## src/rtl/ne16_input_buffer_ctrl_if.sv

```systemverilog
// Stream and buffer-port bundle for the NE16 input buffer sequencer.
// master is the sequencer's view, slave is the surrounding datapath's view.
interface ne16_input_buffer_ctrl_if #(
  parameter int unsigned ADDR_WIDTH = 5,
  parameter int unsigned DATA_WIDTH = 128
);
  logic                  in_valid_i;
  logic [DATA_WIDTH-1:0] in_data_i;
  logic                  in_ready_o;
  logic                  buf_clear_o;
  logic                  buf_we_o;
  logic                  buf_we_all_o;
  logic [ADDR_WIDTH-1:0] buf_waddr_o;
  logic [DATA_WIDTH-1:0] buf_wdata_o;
  logic                  buf_re_o;
  logic [ADDR_WIDTH-1:0] buf_raddr_o;
  logic [DATA_WIDTH-1:0] buf_rdata_i;
  logic                  out_valid_o;
  logic [DATA_WIDTH-1:0] out_data_o;
  logic                  out_ready_i;

  modport master (
    input  in_valid_i, in_data_i, buf_rdata_i, out_ready_i,
    output in_ready_o, buf_clear_o, buf_we_o, buf_we_all_o, buf_waddr_o,
           buf_wdata_o, buf_re_o, buf_raddr_o, out_valid_o, out_data_o
  );

  modport slave (
    output in_valid_i, in_data_i, buf_rdata_i, out_ready_i,
    input  in_ready_o, buf_clear_o, buf_we_o, buf_we_all_o, buf_waddr_o,
           buf_wdata_o, buf_re_o, buf_raddr_o, out_valid_o, out_data_o
  );
endinterface

```

## src/rtl/ne16_input_buffer_ctrl.sv

```systemverilog
// NE16 input buffer sequencer: clear, fill (normal or broadcast), settle,
// then stream words out in address order with a one-entry output register.
module ne16_input_buffer_ctrl #(
  parameter int unsigned ADDR_WIDTH = 5,
  parameter int unsigned DATA_WIDTH = 128,
  parameter int unsigned NUM_WORDS  = 25
) (
  input  logic                  clk_i,
  input  logic                  rst_ni,
  input  logic                  clear_i,
  input  logic                  start_i,
  input  logic [ADDR_WIDTH-1:0] n_words_i,
  input  logic                  broadcast_i,
  output logic                  busy_o,
  output logic                  done_o,
  ne16_input_buffer_ctrl_if.master bus
);

  typedef enum logic [2:0] {
    ST_IDLE   = 3'd0,
    ST_CLEAR  = 3'd1,
    ST_LOAD   = 3'd2,
    ST_SETTLE = 3'd3,
    ST_READ   = 3'd4,
    ST_DONE   = 3'd5
  } state_e;

  localparam logic [ADDR_WIDTH:0]   NUM_WORDS_W = (ADDR_WIDTH+1)'(NUM_WORDS);
  localparam logic [ADDR_WIDTH-1:0] ONE_A       = ADDR_WIDTH'(1'b1);
  localparam logic [ADDR_WIDTH-1:0] ZERO_A      = ADDR_WIDTH'(1'b0);

  state_e                state_r, state_s;
  logic [ADDR_WIDTH-1:0] n_r, n_s, n_sat_s;
  logic [ADDR_WIDTH-1:0] wcnt_r, wcnt_s;
  logic [ADDR_WIDTH-1:0] rcnt_r, rcnt_s;
  logic                  bcast_r, bcast_s;
  logic                  settle_r, settle_s;
  logic                  out_valid_r, out_valid_s;
  logic                  in_ready_s, we_s, we_all_s, clear_s, re_s, done_s;

  // Saturate the requested word count to the physical buffer depth.
  always_comb begin
    if ({1'b0, n_words_i} > NUM_WORDS_W) begin
      n_sat_s = NUM_WORDS_W[ADDR_WIDTH-1:0];
    end else begin
      n_sat_s = n_words_i;
    end
  end

  // Next-state and output decode; clear_i overrides every state.
  always_comb begin
    state_s     = state_r;
    n_s         = n_r;
    bcast_s     = bcast_r;
    wcnt_s      = wcnt_r;
    rcnt_s      = rcnt_r;
    settle_s    = settle_r;
    out_valid_s = out_valid_r;
    in_ready_s  = 1'b0;
    we_s        = 1'b0;
    we_all_s    = 1'b0;
    clear_s     = 1'b0;
    re_s        = 1'b0;
    done_s      = 1'b0;
    if (clear_i) begin
      clear_s     = 1'b1;
      state_s     = ST_IDLE;
      wcnt_s      = ZERO_A;
      rcnt_s      = ZERO_A;
      settle_s    = 1'b0;
      out_valid_s = 1'b0;
    end else begin
      case (state_r)
        ST_IDLE: begin
          if (start_i) begin
            state_s = ST_CLEAR;
            n_s     = n_sat_s;
            bcast_s = broadcast_i;
            wcnt_s  = ZERO_A;
            rcnt_s  = ZERO_A;
          end else begin
            state_s = ST_IDLE;
          end
        end
        ST_CLEAR: begin
          clear_s = 1'b1;
          if (n_r == ZERO_A) begin
            state_s = ST_DONE;
          end else begin
            state_s = ST_LOAD;
          end
        end
        ST_LOAD: begin
          in_ready_s = 1'b1;
          if (bus.in_valid_i) begin
            we_s = 1'b1;
            if (bcast_r) begin
              we_all_s = 1'b1;
              state_s  = ST_SETTLE;
            end else begin
              wcnt_s = wcnt_r + ONE_A;
              if (wcnt_r == (n_r - ONE_A)) begin
                state_s = ST_SETTLE;
              end else begin
                state_s = ST_LOAD;
              end
            end
          end else begin
            state_s = ST_LOAD;
          end
        end
        ST_SETTLE: begin
          settle_s = ~settle_r;
          if (settle_r) begin
            state_s = ST_READ;
          end else begin
            state_s = ST_SETTLE;
          end
        end
        ST_READ: begin
          // Issue a read whenever the output register is empty or draining.
          if ((!out_valid_r || bus.out_ready_i) && (rcnt_r < n_r)) begin
            re_s        = 1'b1;
            rcnt_s      = rcnt_r + ONE_A;
            out_valid_s = 1'b1;
          end else if (bus.out_ready_i) begin
            out_valid_s = 1'b0;
          end else begin
            out_valid_s = out_valid_r;
          end
          if ((rcnt_r == n_r) && out_valid_r && bus.out_ready_i) begin
            state_s = ST_DONE;
          end else begin
            state_s = ST_READ;
          end
        end
        ST_DONE: begin
          done_s  = 1'b1;
          state_s = ST_IDLE;
        end
        default: begin
          state_s = ST_IDLE;
        end
      endcase
    end
  end

  // State, counter and output-valid registers.
  always_ff @(posedge clk_i or negedge rst_ni) begin
    if (!rst_ni) begin
      state_r     <= ST_IDLE;
      n_r         <= ZERO_A;
      bcast_r     <= 1'b0;
      wcnt_r      <= ZERO_A;
      rcnt_r      <= ZERO_A;
      settle_r    <= 1'b0;
      out_valid_r <= 1'b0;
    end else begin
      state_r     <= state_s;
      n_r         <= n_s;
      bcast_r     <= bcast_s;
      wcnt_r      <= wcnt_s;
      rcnt_r      <= rcnt_s;
      settle_r    <= settle_s;
      out_valid_r <= out_valid_s;
    end
  end

  assign bus.in_ready_o   = in_ready_s;
  assign bus.buf_clear_o  = clear_s;
  assign bus.buf_we_o     = we_s;
  assign bus.buf_we_all_o = we_all_s;
  assign bus.buf_waddr_o  = wcnt_r;
  assign bus.buf_wdata_o  = bus.in_data_i;
  assign bus.buf_re_o     = re_s;
  assign bus.buf_raddr_o  = rcnt_r;
  assign bus.out_valid_o  = out_valid_r;
  assign bus.out_data_o   = bus.buf_rdata_i;
  assign busy_o           = (state_r != ST_IDLE);
  assign done_o           = done_s;

endmodule

```

## src/flat_wrapper.sv

```systemverilog
// flat-port wrapper written by rule: the top's interface ports become plain ports
module ne16_input_buffer_ctrl_flat 
#(
  parameter int unsigned ADDR_WIDTH = 5,
  parameter int unsigned DATA_WIDTH = 128,
  parameter int unsigned NUM_WORDS  = 25
)
  (clk_i, rst_ni, clear_i, start_i, n_words_i, broadcast_i, busy_o, done_o, bus_in_valid_i, bus_in_data_i, bus_buf_rdata_i, bus_out_ready_i, bus_in_ready_o, bus_buf_clear_o, bus_buf_we_o, bus_buf_we_all_o, bus_buf_waddr_o, bus_buf_wdata_o, bus_buf_re_o, bus_buf_raddr_o, bus_out_valid_o, bus_out_data_o);
  ne16_input_buffer_ctrl_if #(.ADDR_WIDTH(ADDR_WIDTH), .DATA_WIDTH(DATA_WIDTH)) bus_i ();
  input  logic clk_i;
  input  logic rst_ni;
  input  logic clear_i;
  input  logic start_i;
  input  logic [ADDR_WIDTH-1:0] n_words_i;
  input  logic broadcast_i;
  output logic busy_o;
  output logic done_o;
  input wire logic [$bits(bus_i.in_valid_i)-1:0] bus_in_valid_i;
  input wire logic [$bits(bus_i.in_data_i)-1:0] bus_in_data_i;
  input wire logic [$bits(bus_i.buf_rdata_i)-1:0] bus_buf_rdata_i;
  input wire logic [$bits(bus_i.out_ready_i)-1:0] bus_out_ready_i;
  output wire logic [$bits(bus_i.in_ready_o)-1:0] bus_in_ready_o;
  output wire logic [$bits(bus_i.buf_clear_o)-1:0] bus_buf_clear_o;
  output wire logic [$bits(bus_i.buf_we_o)-1:0] bus_buf_we_o;
  output wire logic [$bits(bus_i.buf_we_all_o)-1:0] bus_buf_we_all_o;
  output wire logic [$bits(bus_i.buf_waddr_o)-1:0] bus_buf_waddr_o;
  output wire logic [$bits(bus_i.buf_wdata_o)-1:0] bus_buf_wdata_o;
  output wire logic [$bits(bus_i.buf_re_o)-1:0] bus_buf_re_o;
  output wire logic [$bits(bus_i.buf_raddr_o)-1:0] bus_buf_raddr_o;
  output wire logic [$bits(bus_i.out_valid_o)-1:0] bus_out_valid_o;
  output wire logic [$bits(bus_i.out_data_o)-1:0] bus_out_data_o;
  assign bus_i.in_valid_i = bus_in_valid_i;
  assign bus_i.in_data_i = bus_in_data_i;
  assign bus_i.buf_rdata_i = bus_buf_rdata_i;
  assign bus_i.out_ready_i = bus_out_ready_i;
  assign bus_in_ready_o = bus_i.in_ready_o;
  assign bus_buf_clear_o = bus_i.buf_clear_o;
  assign bus_buf_we_o = bus_i.buf_we_o;
  assign bus_buf_we_all_o = bus_i.buf_we_all_o;
  assign bus_buf_waddr_o = bus_i.buf_waddr_o;
  assign bus_buf_wdata_o = bus_i.buf_wdata_o;
  assign bus_buf_re_o = bus_i.buf_re_o;
  assign bus_buf_raddr_o = bus_i.buf_raddr_o;
  assign bus_out_valid_o = bus_i.out_valid_o;
  assign bus_out_data_o = bus_i.out_data_o;
  ne16_input_buffer_ctrl #(.ADDR_WIDTH(ADDR_WIDTH), .DATA_WIDTH(DATA_WIDTH), .NUM_WORDS(NUM_WORDS)) u_core (.clk_i(clk_i), .rst_ni(rst_ni), .clear_i(clear_i), .start_i(start_i), .n_words_i(n_words_i), .broadcast_i(broadcast_i), .busy_o(busy_o), .done_o(done_o), .bus(bus_i));
endmodule
```

## config.mk

```make
export PLATFORM = ihp-sg13g2
export DESIGN_NAME = ne16_input_buffer_ctrl_flat
export DESIGN_NICKNAME = d
export VERILOG_FILES = /design/src/rtl/ne16_input_buffer_ctrl_if.sv /design/src/rtl/ne16_input_buffer_ctrl.sv /design/src/flat_wrapper.sv
export SDC_FILE = /design/constraint.sdc
export NUM_CORES = 1
export LEC_CHECK = 0
export ABC_CLOCK_PERIOD_IN_PS = 3940
export BUFFER_PORTS_ARGS = -buffer_cell sg13g2_buf_4
export CAP_MARGIN = 30
export CELL_PAD_IN_SITES_DETAIL_PLACEMENT = 0
export CELL_PAD_IN_SITES_GLOBAL_PLACEMENT = 1
export CORE_UTILIZATION = 17
export DETAILED_ROUTE_END_ITERATION = 10
export PLACE_DENSITY_LB_ADDON = 0.05
export SYNTH_ARGS = -nofsm -noshare
export SYNTH_HDL_FRONTEND = slang
export SYNTH_SLANG_ARGS = --single-unit
```

## constraint.sdc

```tcl
create_clock -name clk_i -period 3.94 [get_ports clk_i]
set_clock_uncertainty 0.1 [all_clocks]
set_input_delay 0.591 -clock clk_i [delete_from_list [all_inputs] [get_ports clk_i]]
set_output_delay 0.591 -clock clk_i [all_outputs]
set_load 0.01 [all_outputs]
```

== After elaboration in Yosys (flattened, before gate mapping) ==
Cells that the tools add are included.
Word-level totals
  output and inout bits: 274
  register bits: 21
Operators by class
  reduce and logical (&&, ||, !) cells: 17
  add/subtract/negate cells: 3
  order comparisons: 2
  multiplexer cells: 40
  equality and inequality tests: 11
  bitwise gates (word level): 2
Operators by type and width (number)
  2-to-1 mux 5 bit: 7
  2-to-1 mux 1 bit: 25
  case mux 5 bit (2 select lines): 2
  2-to-1 mux 3 bit: 5
  case mux 3 bit (5 select lines): 1
  nonzero test 3 bit: 4
  adder 5 x 1 -> 5 bit (second input constant): 2
  == test 5 bit: 2
  != test 3 bit (second input constant): 3
  == test 3 x 2 -> 1 bit (second input constant): 2
  == test 3 bit (second input constant): 2
  AND reduction 3 bit: 2
  greater-than comparator 5 bit (second input constant): 1
  logical NOT 5 bit: 1
  less-than comparator 5 bit: 1
  subtractor 5 x 1 -> 5 bit (second input constant): 1
  AND reduction 4 bit: 1
  nonzero test 2 bit: 2
  == test 3 x 1 -> 1 bit (second input constant): 1
  logical AND 1 bit: 3
  logical NOT 3 bit: 1
  != test 3 x 2 -> 1 bit (second input constant): 1
  inverter 1 bit: 2
  AND reduction 2 bit: 1
  other kinds (2): 2

== Longest topological paths before layout ==
Gate-level depths: netlist of run 1.
  depth after elaboration: 7
  mapped depth: 8

== Worst setup path after synthesis of run 1 ==
No wires, ideal clock.
  path kind: input port to output port
  from: input clear_i
  to: output bus_buf_we_all_o
  data arrival time: 1306 ps
  slack: 1943 ps
  cell stages on the path: 7
  cell sequence: buf_1 nor2_1 nand2b_1 inv_1 and2_1 nand2_1 inv_1
Between the ends
  longest elaborated chain between the ends: 1
Ends and longest elaborated chain
  start, declared: RTL line flat_wrapper.sv:12  | input logic clear_i;
  2-to-1 mux 1 bit: RTL line ne16_input_buffer_ctrl.sv:65  | if (clear_i) begin
  end, declared: RTL line flat_wrapper.sv:25  | output wire logic [$bits(bus_i.buf_we_all_o)-1:0] bus_buf_we_all_o;
Every way passes these cells.

== Final worst setup path of run 1 ==
Same ends and word-level chain as after synthesis.

==> results of run 1 <==
==> metal layers <==
layer   share of wire [%]  vias to the layer above  routed length [um]  global-route usage (%)
Metal1                  -                      685                   -                       -
Metal4                9.8                        0                1120                    1.81
Metal3                 47                      124                5380                    6.48
Metal2                 43                      854                4970                    7.59
Metal5                  0                        -                   0                       0
==> flip-flops by register name, indices dropped and copies added (netlist names) <==
name                    cells
u_core.bcast_r              1
u_core.bus.buf_raddr_o      5
u_core.bus.buf_waddr_o      5
u_core.bus.out_valid_o      1
u_core.n_r                  5
u_core.settle_r             1
u_core.state_r              3
==> final timing paths <==
kind | start | to | slack [ps] | depth (start not counted)
hold / removal | u_core.bus.buf_waddr_o[4] | u_core.bus.buf_waddr_o[4] | 260 | 1
setup reg to reg | u_core.n_r[3] | u_core.bus.buf_raddr_o[0] | 2220 | 5
max in group asynchronous | rst_ni | u_core.n_r[2] | 2560 | 3
hold reg to reg | u_core.bus.buf_waddr_o[4] | u_core.bus.buf_waddr_o[4] | 260 | 1
min in group asynchronous | rst_ni | u_core.bus.out_valid_o | 580 | 1
setup / recovery | clear_i | bus_buf_we_all_o | 1800 | 8
==> cell usage in the layout (no fill, tap or decap), drive strengths merged, types with 4 or more instances in the layout <==
master and count:
buf 44, o21ai 22, dfrbpq 21, nor2 15, inv 15, nand2 15, nor3 10, a21oi 10
nand2b 9, nand3 9, nor2b 7, mux2 5, xor2 4, nand4 4
==> power groups by stage <==
stage	Clock, uW	Sequential, uW	Combinational, uW
6_report	167	349	117
5_1_grt	182	354	135
4_1_cts	174	351	121
3_5_place_dp	0	354	120
3_3_place_gp	0	355	125
2_1_floorplan	0	336	176
==> cell families (layout without fill, tap and decap cells) <==
| group | count (synthesis) | count (layout) | share of synthesized area, % |
|---|---|---|---|
| multiplexers | 5 | 5 | 2.16 |
| AND/OR/NAND/NOR | 80 | 80 | 16.4 |
| flip-flops | 21 | 21 | 23.6 |
| AO/OA/AOI/OAI | 38 | 38 | 8.40 |
| buffers and inverters | 277 | 59 | 47.5 |
| XOR/XNOR | 6 | 6 | 2.00 |
==> area by class of cell <==
cell class	instances	area (um^2)	area share, %
Multi-Input combinational cell	129	1260	42.3
Sequential cell	21	1030	34.5
Inverter	12	65.3	2.19
Clock inverter	3	16.3	0.547
Timing Repair Buffer	39	494	16.5
Clock buffer	5	118	3.95
==> per-stage QoR <==
| step | total power, uW | worst slack (ps) |
|---|---|---|
| after floorplan | 513 | 1940 |
| after global placement | 480 | 1820 |
| after detailed placement | 474 | 1780 |
| after CTS | 645 | 1770 |
| after global routing | 671 | 1650 |
| final | 634 | 1800 |
==> impl_results.md, run 1 <==
- Outcome: finished, final reports clean
- Vias: 1663
- Syn_nets: 695
- Setup Crit Path Kind: in -> out
- Total global-route track usage: 3.89%
- WP data required: 3250 ps
- CTS Buf Count: 5
- Cell Int Power: 471 uW
- Sw frac: 25.5%
- Clock buffer depth: 2
- #FFs+latches synth: 21
- Vias in the first global route: 1767
- Pins over their fanout limit: 0
- Area after DPL: 2850 um^2
- Max-cap viol count: 0
- Psw: 161 uW
- RSZ-0062 raised after global routing: false
- Synth cell count leaders: buf_1, o21ai_1, dfrbpq_1
- Fin crit period: 2140 ps
- Clk pin slew, worst setup/hold paths: 30 ps
- Final std cells w/o fill: 209
- Syn. warnings: 1
- Part of the cycle the worst path needs: 54.2%
- # Taps: 0
- Initial core utilization: 17.2%
- Ys flop type: dfrbpq_1
- Comb pwr share: 18.5%
- Seq pwr share: 55.2%
- Arrival time at the worst endpoint: 1450 ps
- Resized Gates After CTS: 0
- Design area: 2980 um^2
- I/O pins: 542
- Die Wd: 195 um
- Post-Route Utilization: 11.8%
- DRT Pass-1 Iters: 6
- Overflow after GRT: 0
- CP delay by family, top: simple AND/OR/NAND/NOR gates
- Cells along the critical path: buf_4 -> nor2_1 -> nand2b_1 -> inv_1 -> and2_1 -> nand2_1 -> inv_1 -> buf_4
- Final setup viols: 0
- Post-Place Cells: 201
- Area Growth Syn to Fin: -31.6%
- CTS H-Tree Depth: 2
- Max VDD drop: 0.956 mV
- Initial antenna violation count: 0
- Post-CTS setup buffers: 0
- Most frequent cell after synthesis: buf_1
- Die height: 195 um
- Crit-path slowest cell: nand2b_1
- Dpl hpwl: 9.22 mm
- Synth area leaders: buf_1, dfrbpq_1, o21ai_1
- CTS tree: done
- Drt drc: 0
- Core area: 25400 um^2
- Worst path buffer plus inverter count: 4
- IO Port Bufs: 29
- Clk sink count: 21
- Root buffer cell: buf_8
- Largest net degree at the start of global routing: 9
- CP Capture Type: output pin
- Setup TNS: 0 ps
- Sequential share of the synthesized area: 23.6%
- Synth cell types: 27
- Slew margin rel.: 79.5%
- First-pass GRT wire length: 15.8 mm
- Final Hold Fails: 0
- Avg Inst Size Synth: 10.2 um^2
- Clock insertion delay at the later pin of the skew report: 150 ps
- Worst-Margin Slew: 513 ps
- Hold Crit Class: reg -> reg
- Fin. max-slew vios: 0
- Mapped Area: 4360 um^2
- Worst path max stage delay: 220 ps
- CP max FO: 6
- Nets: 476
- Drt total wl: 11.5 mm
- Setup crit start kind: input pin
- Wire per inst: 54.9 um
- Filler cells: 1938
- Iter 0 DRT Violations: 78
- Share of cells above drive strength 1: 17.7%
- FP Rows: 42
- P_leak: 1.40 uW
- Mapped Cells: 427
- Die area: 38100 um^2
- Post-synth top area share: 43.1%
- GPL Wtd Cong: 0.476
- Area leader, netlist: buf_1
- Max frequency: 468 MHz
- Worst hold slack: 257 ps
- Hold buffer count at cts: 0
- Post-DRT Antenna Nets: 0
- Antenna Cells: 0
- Via/cell ratio: 7.96
- Pwr/cell area: 212 nW/um^2
- Clock share of power: 26.3%
Power figures use the tool's default switching activity.
==> run 2: changes to the inputs <==
ABC_CLOCK_PERIOD_IN_PS = 2100   (was 3940)
CORE_UTILIZATION = 16   (was 17)
clock period = 2.1 ns   (was 3.94 ns; I/O delays follow)
==> run 2 against run 1 <==
  * Cell area increased by 0.73%
  * Critical endpoint unchanged
  * Critical path depth is the same
  * Largest power group unchanged
  * Worst hold slack worse by 16 ps
  * Largest cell class unchanged
==> impl_results.md, run 2 (same netlist as run 1, synthesis figures left out) <==
- Clock buffer depth: 2 (unchanged)
- CP Capture Type: output pin (unchanged)
- Drt drc: 0 (unchanged)
- Max VDD drop: 2.13 mV (was 0.956 mV)
- CP max FO: 6 (unchanged)
- Pre-CTS WS: 501 ps (was 1780 ps)
- CTS Buf Count: 5 (unchanged)
- Initial core utilization: 16.3% (was 17.2%)
- Fin. max-slew vios: 0 (unchanged)
- Setup crit start kind: flip-flop (was input pin)
- Worst path buffer plus inverter count: 4 (unchanged)
- FF-to-FF setup slack: 580 ps (was 2220 ps)
- Area Growth Syn to Fin: -31.1% (was -31.6%)
- Initial antenna violation count: 0 (unchanged)
- CP delay by family, top: simple AND/OR/NAND/NOR gates (unchanged)
- Seq pwr share: 54.1% (was 55.2%)
- FP Rows: 43 (was 42)
- First-pass GRT wire length: 18.1 mm (was 15.8 mm)
- R2R depth: 6 (was 5)
- Fin crit period: 1690 ps
- Setup Crit Path Kind: reg -> out (was in -> out)
- Worst-Margin Slew: 409 ps (was 513 ps)
- CTS H-Tree Depth: 2 (unchanged)
- WP data required: 1680 ps (was 3250 ps)
- FF+latch area: 1030 um^2 (unchanged)
- Clk pin slew, worst setup/hold paths: 30 ps (about the same)
- Part of the cycle the worst path needs: 80.7%
- Die area: 40100 um^2 (was 38100 um^2)
- Sw frac: 25.5% (about the same)
- DRT Pass-1 Iters: 6 (unchanged)
- Post-DRT Antenna Nets: 0 (unchanged)
- Hold Path End: u_core.bcast_r (was u_core.bus.buf_waddr_o[4])
- Cells along the critical path: buf_1 -> nand2b_1 -> nand2b_1 -> inv_1 -> and2_1 -> nand2_1 -> inv_1 -> buf_4 (was buf_4 -> nor2_1 -> nand2b_1 -> inv_1 -> and2_1 -> nand2_1 -> inv_1 -> buf_4)
- Hold_sp: u_core.bcast_r (was u_core.bus.buf_waddr_o[4])
- Pwr/cell area: 396 nW/um^2 (was 212 nW/um^2)
- Cell Int Power: 886 uW (was 471 uW)
- Clk sink count: 21 (unchanged)
- Slew margin rel.: 83.7% (was 79.5%)
- Root buffer cell: buf_8 (unchanged)
- Worst hold slack: 241 ps (was 257 ps)
- WHS Path Cells: 1 (unchanged)
- P_leak: 1.48 uW (was 1.40 uW)
- Drt total wl: 13.5 mm (was 11.5 mm)
- Nets: 479 (was 476)
- Final setup margin: 406 ps (was 1800 ps)
- IO Port Bufs: 29 (unchanged)
- Vias: 1647 (was 1663)
- # Taps: 0 (unchanged)
- Die Wd: 200 um (was 195 um)
- Post-CTS setup buffers: 0 (unchanged)
- RSZ-0062 raised after global routing: false (unchanged)
- Share of cells above drive strength 1: 17.5% (was 17.7%)
- Metal4 WL: 1.38 mm (was 1.12 mm)
- I/O pins: 542 (unchanged)
- CTS tree: done (unchanged)
- Hold Crit Class: reg -> reg (unchanged)
- Post-Route Utilization: 11.2% (was 11.8%)
- Comb pwr share: 19.6% (was 18.5%)
- Overflow after GRT: 0 (unchanged)
- Die height: 200 um (was 195 um)
- Critical R2R Capture: u_core.bus.buf_raddr_o[4] (was u_core.bus.buf_raddr_o[0])
- Setup TNS: 0 ps (unchanged)
- Most common cell after layout, fill and taps aside: buf_4 (unchanged)
- Hold buffer count at cts: 0 (unchanged)
- Outcome: finished, final reports clean (unchanged)
- Area occupied by multi-input gates: 1260 um^2 (unchanged)
- Worst R2R Start: u_core.bus.buf_raddr_o[2] (was u_core.n_r[3])
- Clock share of power: 26.4% (was 26.3%)
- Metal2 Wirelength: 5.60 mm (was 4.97 mm)
- Resized Gates After CTS: 0 (unchanged)
- Max-cap viol count: 0 (unchanged)
- Antenna Cells: 0 (unchanged)
- Total power: 1190 uW (was 634 uW)
- Vias in the first global route: 1870 (was 1767)
- Final Hold Fails: 0 (unchanged)
- Pins over their fanout limit: 0 (unchanged)
- Filler cells: 2060 (was 1938)
- Commonest cells after routing, fill and taps aside: buf_4, o21ai_1, dfrbpq_1 (unchanged)
- Worst path max stage delay: 220 ps (about the same)
- Clock insertion delay at the later pin of the skew report: 150 ps (about the same)
- Core area: 26800 um^2 (was 25400 um^2)
- Via/cell ratio: 7.77 (was 7.96)
- GPL Wtd Cong: 0.484 (was 0.476)
- Crit-path slowest cell: nand2b_1 (unchanged)
- Wire per inst: 63.7 um (was 54.9 um)
- Largest net degree at the start of global routing: 9 (unchanged)
- Metal3 wire length: 6.51 mm (was 5.38 mm)
- Max frequency: 590 MHz
- Arrival time at the worst endpoint: 1280 ps (was 1450 ps)
- Iter 0 DRT Violations: 69 (was 78)
- Psw: 303 uW (was 161 uW)
- Final setup viols: 0 (unchanged)
- Dpl hpwl: 10.9 mm (was 9.22 mm)
- Total global-route track usage: 4.39% (was 3.89%)
-- run 2: cell types whose count changed in the layout (fill, tap and decap cells not counted) --
cell	previous run	this run
buf_1	10	13
-- run 2: per-stage QoR --
step / area [um^2] / instances
4_1_cts: 3010 / 212
2_1_floorplan: 4360 / 427
6_report: 3010 / 212
5_1_grt: 3010 / 212
3_5_place_dp: 2870 / 204
3_3_place_gp: 2870 / 204
-- run 2: power by group through the flow --
stage | combinational [uW] | sequential [uW] | clock (uW)
4_1_cts | 244 | 647 | 324
5_1_grt | 272 | 653 | 338
2_1_floorplan | 331 | 631 | 0
6_report | 233 | 644 | 314
3_5_place_dp | 243 | 652 | 0
3_3_place_gp | 251 | 651 | 0
-- run 2: cell type report --
type / count / area share (%)
clock buffers: 5 / 3.92
clock inverters: 3 / 0.543
inverters: 12 / 2.17
multi-input cells: 129 / 42.0
flip-flops and latches: 21 / 34.2
repair buffers: 42 / 17.1
-- run 2: layer usage --
layer | up-vias | part of all wire (%) | GRT usage, %
Metal1 | 690 | - | -
Metal2 | 837 | 41 | 7.84
Metal3 | 116 | 48 | 7.63
Metal4 | 4 | 10 | 2.30
Metal5 | - | 0.059 | 0.00886
-- run 2: worst max-delay path by stage --
| stage | from | end | slack, ps | cells past startpoint |
|---|---|---|---|---|
| final | u_core.state_r[1] | bus_buf_we_all_o | 410 | 8 |
| after global routing | u_core.state_r[1] | bus_buf_we_all_o | 190 | 8 |
| after CTS | u_core.state_r[1] | bus_buf_we_all_o | 340 | 8 |
| after detailed placement | clear_i | bus_buf_we_all_o | 500 | 8 |
| after global placement | clear_i | bus_buf_we_all_o | 520 | 8 |
| after floorplan | clear_i | bus_buf_we_all_o | 650 | 7 |
-- run 2: worst reg2reg max path, stage by stage (launching register included) --
cell	delay, ps
dfrbpq_1	260
nand2b_1	110
nand4_1	160
or3_1	200
a221oi_1	350
a21oi_1	100
o21ai_1	110
==> run 3: changes to the inputs <==
ABC_AREA = 1   (was not set)
ABC_CLOCK_PERIOD_IN_PS = 1500   (was 2100)
CORE_UTILIZATION = 14   (was 16)
clock period = 1.5 ns   (was 2.1 ns; I/O delays follow)
==> run 3 against run 2 <==
  * First-iteration DRC count shrank 49%
  * Via count shrank 0.36%
  * Non-clock buffer count grew 1
  * Largest cell class unchanged
  * Worst hold slack lost 100 ps
  * Synthesized area shrank 0.21%
  * Global-route usage shrank 0.64 points
  * Combinational power grew 150%
  * Critical path depth is the same
  * Synthesized cell count grew 5.6%
  * Clock power grew 43%
  * Cell count grew 15%
  * Routed wire length shrank 5.1%
==> impl_results.md, run 3 <==
- Clk sink count: 21 (unchanged)
- CP Capture Type: output pin (unchanged)
- Area after DPL: 2960 um^2 (was 2870 um^2)
- Hold Crit Class: in -> reg (was reg -> reg)
- Mapped Cells: 451 (was 427)
- Die area: 44700 um^2 (was 40100 um^2)
- Final setup viols: 0 (unchanged)
- Synth area leaders: buf_1, dfrbpq_1, nand2_1 (was buf_1, dfrbpq_1, o21ai_1)
- Nets: 511 (was 479)
- Syn_nets: 719 (was 695)
- Max VDD drop: 2.13 mV (about the same)
- Synth cell types: 26 (was 27)
- Worst R2R Start: u_core.state_r[0] (was u_core.bus.buf_raddr_o[2])
- Area leader, netlist: buf_1 (unchanged)
- Sw frac: 30.8% (was 25.5%)
- Seq pwr share: 49.2% (was 54.1%)
- Dpl hpwl: 11.0 mm (was 10.9 mm)
- Die height: 211 um (was 200 um)
- CTS Buf Count: 5 (unchanged)
- Final Hold Fails: 0 (unchanged)
- Cells along the critical path: inv_2 -> nand2_1 -> nand2_2 -> nand2b_2 -> nand2_1 -> nand2_2 -> nor2_2 -> buf_4 (was buf_1 -> nand2b_1 -> nand2b_1 -> inv_1 -> and2_1 -> nand2_1 -> inv_1 -> buf_4)
- Setup crit start kind: flip-flop (unchanged)
- Psw: 621 uW (was 303 uW)
- Total global-route track usage: 3.76% (was 4.39%)
- Crit path launch: u_core.n_r[1] (was u_core.state_r[1])
- First-pass GRT wire length: 17.3 mm (was 18.1 mm)
- Post-DRT Antenna Nets: 0 (unchanged)
- Clk pin slew, worst setup/hold paths: 30 ps (about the same)
- Clock share of power: 22.3% (was 26.4%)
- Via/cell ratio: 6.73 (was 7.77)
- Vias: 1641 (was 1647)
- Largest net degree at the start of global routing: 9 (unchanged)
- Total power: 2010 uW (was 1190 uW)
- Hold_sp: broadcast_i (was u_core.bcast_r)
- Syn. warnings: 1 (unchanged)
- GPL Wtd Cong: 0.542 (was 0.484)
- Clock buffer depth: 2 (unchanged)
- Drt drc: 0 (unchanged)
- Outcome: finished, final reports clean (unchanged)
- Slew margin rel.: 90.2% (was 83.7%)
- # Taps: 0 (unchanged)
- Most frequent cell after synthesis: buf_1 (unchanged)
- Share of cells above drive strength 1: 22.5% (was 17.5%)
- CTS tree: done (unchanged)
- Core area: 30500 um^2 (was 26800 um^2)
- Final setup margin: 156 ps (was 406 ps)
- I/O pins: 542 (unchanged)
- Root buffer cell: buf_8 (unchanged)
- Die Wd: 211 um (was 200 um)
- Cell Int Power: 1390 uW (was 886 uW)
- Max frequency: 744 MHz
- Max-cap viol count: 0 (unchanged)
- Antenna Cells: 0 (unchanged)
- Hold buffer count at cts: 0 (unchanged)
- Most common cell after layout, fill and taps aside: nand2_1 (was buf_4)
- Commonest cells after routing, fill and taps aside: nand2_1, buf_4, inv_1, nor2_1, dfrbpq_1 (was buf_4, o21ai_1, dfrbpq_1)
- DRT Pass-1 Iters: 4 (was 6)
- Design area: 3120 um^2 (was 3010 um^2)
- IO Port Bufs: 29 (unchanged)
- Drt total wl: 12.8 mm (was 13.5 mm)
- Setup Crit Path Kind: reg -> out (unchanged)
- Crit-path slowest cell: dfrbpq_1 (was nand2b_1)
- CP max FO: 6 (unchanged)
- Clock insertion delay at the later pin of the skew report: 150 ps (about the same)
- P_leak: 1.71 uW (was 1.48 uW)
- Fin crit period: 1340 ps
- Pre-CTS WS: 229 ps (was 501 ps)
- Worst-Margin Slew: 246 ps (was 409 ps)
- CTS H-Tree Depth: 2 (unchanged)
- Setup TNS: 0 ps (unchanged)
- Mapped Area: 4350 um^2 (was 4360 um^2)
- Initial core utilization: 14.3% (was 16.3%)
- Part of the cycle the worst path needs: 89.6%
- Area Growth Syn to Fin: -28.3% (was -31.1%)
- Arrival time at the worst endpoint: 1020 ps (was 1280 ps)
- Ys flop type: dfrbpq_1 (unchanged)
- Wire per inst: 52.5 um (was 63.7 um)
- Post-synth top area share: 42.7% (was 43.1%)
- FP Rows: 46 (was 43)
- Synth cell count leaders: buf_1, nand2_1, inv_1, nor2_1, dfrbpq_1 (was buf_1, o21ai_1, dfrbpq_1)
- Pins over their fanout limit: 0 (unchanged)
- Initial antenna violation count: 0 (unchanged)
- Avg Inst Size Synth: 9.66 um^2 (was 10.2 um^2)
- Sequential share of the synthesized area: 23.6% (about the same)
- #FFs+latches synth: 21 (unchanged)
- Worst path buffer plus inverter count: 2 (was 4)
- Overflow after GRT: 0 (unchanged)
- Fin. max-slew vios: 0 (unchanged)
- WP data required: 1170 ps (was 1680 ps)
- Pwr/cell area: 645 nW/um^2 (was 396 nW/um^2)
- RSZ-0062 raised after global routing: false (unchanged)
- CP delay by family, top: simple AND/OR/NAND/NOR gates (unchanged)
- Worst path max stage delay: 250 ps (was 220 ps)
- Iter 0 DRT Violations: 35 (was 69)
- Vias in the first global route: 1848 (was 1870)
- Comb pwr share: 28.5% (was 19.6%)
run 3: cell types whose count changed after synthesis, sizes merged, moves of 5 or more:
cell,before,now
nand2,15,54
inv,12,28
nor2,15,29
buf,265,258
nand2b,9,3
mux2,5,0
o21ai,22,17
run 3: layout make-up:
type	instances	area (um^2)
flip-flops and latches	21	1030
inverters	28	171
clock inverters	3	16.3
multi-input cells	144	1260
clock buffers	5	118
fillers	2359	27400
repair buffers	43	526
run 3: routing by layer:
layer | track usage [%] | vias up | wire length [um]
Metal5 | 0 | - | 2
Metal3 | 6.60 | 104 | 6370
Metal1 | - | 726 | -
Metal4 | 1.28 | 4 | 825
Metal2 | 7.33 | 807 | 5610
run 3: metrics by stage:
stage | utilization, % | std cells | hold slack (ps)
after floorplan | - | 451 | 176
after global placement | 9.70 | 233 | 230
after detailed placement | 9.70 | 233 | 218
after CTS | 10.1 | 241 | 127
after global routing | 10.2 | 244 | 126
final | 10.2 | 244 | 141
run 3: power groups by stage:
stage          Clock, uW  Sequential, uW  Combinational [uW]
2_1_floorplan          0             986                 579
5_1_grt              503            1010                 672
3_5_place_dp           0            1000                 598
4_1_cts              471             996                 600
6_report             450             990                 574
3_3_place_gp           0            1000                 621
run 3: final timing paths:
path	cells past startpoint	endpoint	slack, ps
worst max-delay path	8	bus_buf_re_o	160
max in group asynchronous	2	u_core.bus.buf_waddr_o[4]	790
min in group asynchronous	1	u_core.bus.buf_raddr_o[2]	190
worst max register to register	6	u_core.n_r[3]	290
worst min-delay path	3	u_core.bcast_r	140
worst min register to register	2	u_core.settle_r	220
run 3: worst register-to-register path, stage delays in order (launching register included):
cell and delay [ps]:
dfrbpq_1 230, nor2_2 140, nand3_1 170, nor2_2 220, buf_2 150, nand2_1 50, o21ai_1 40
run 3: what timing repair did:
item | in CTS | in global routing
resized for setup | 0 | 1
setup endpoints to repair | 0 | 1
setup buffers | 0 | 3
hold endpoints to repair | 0 | 0
run 3: cells by family (layout without fill, tap and decap cells):
family          count (synthesis)  count (layout)  share of synthesized area (%)
compound gates                 25              25                           5.29
xor+xnor                        7               7                           2.33
buf+inv                       286              79                           47.5
flops                          21              21                           23.6
simple gates                  112             112                           21.3
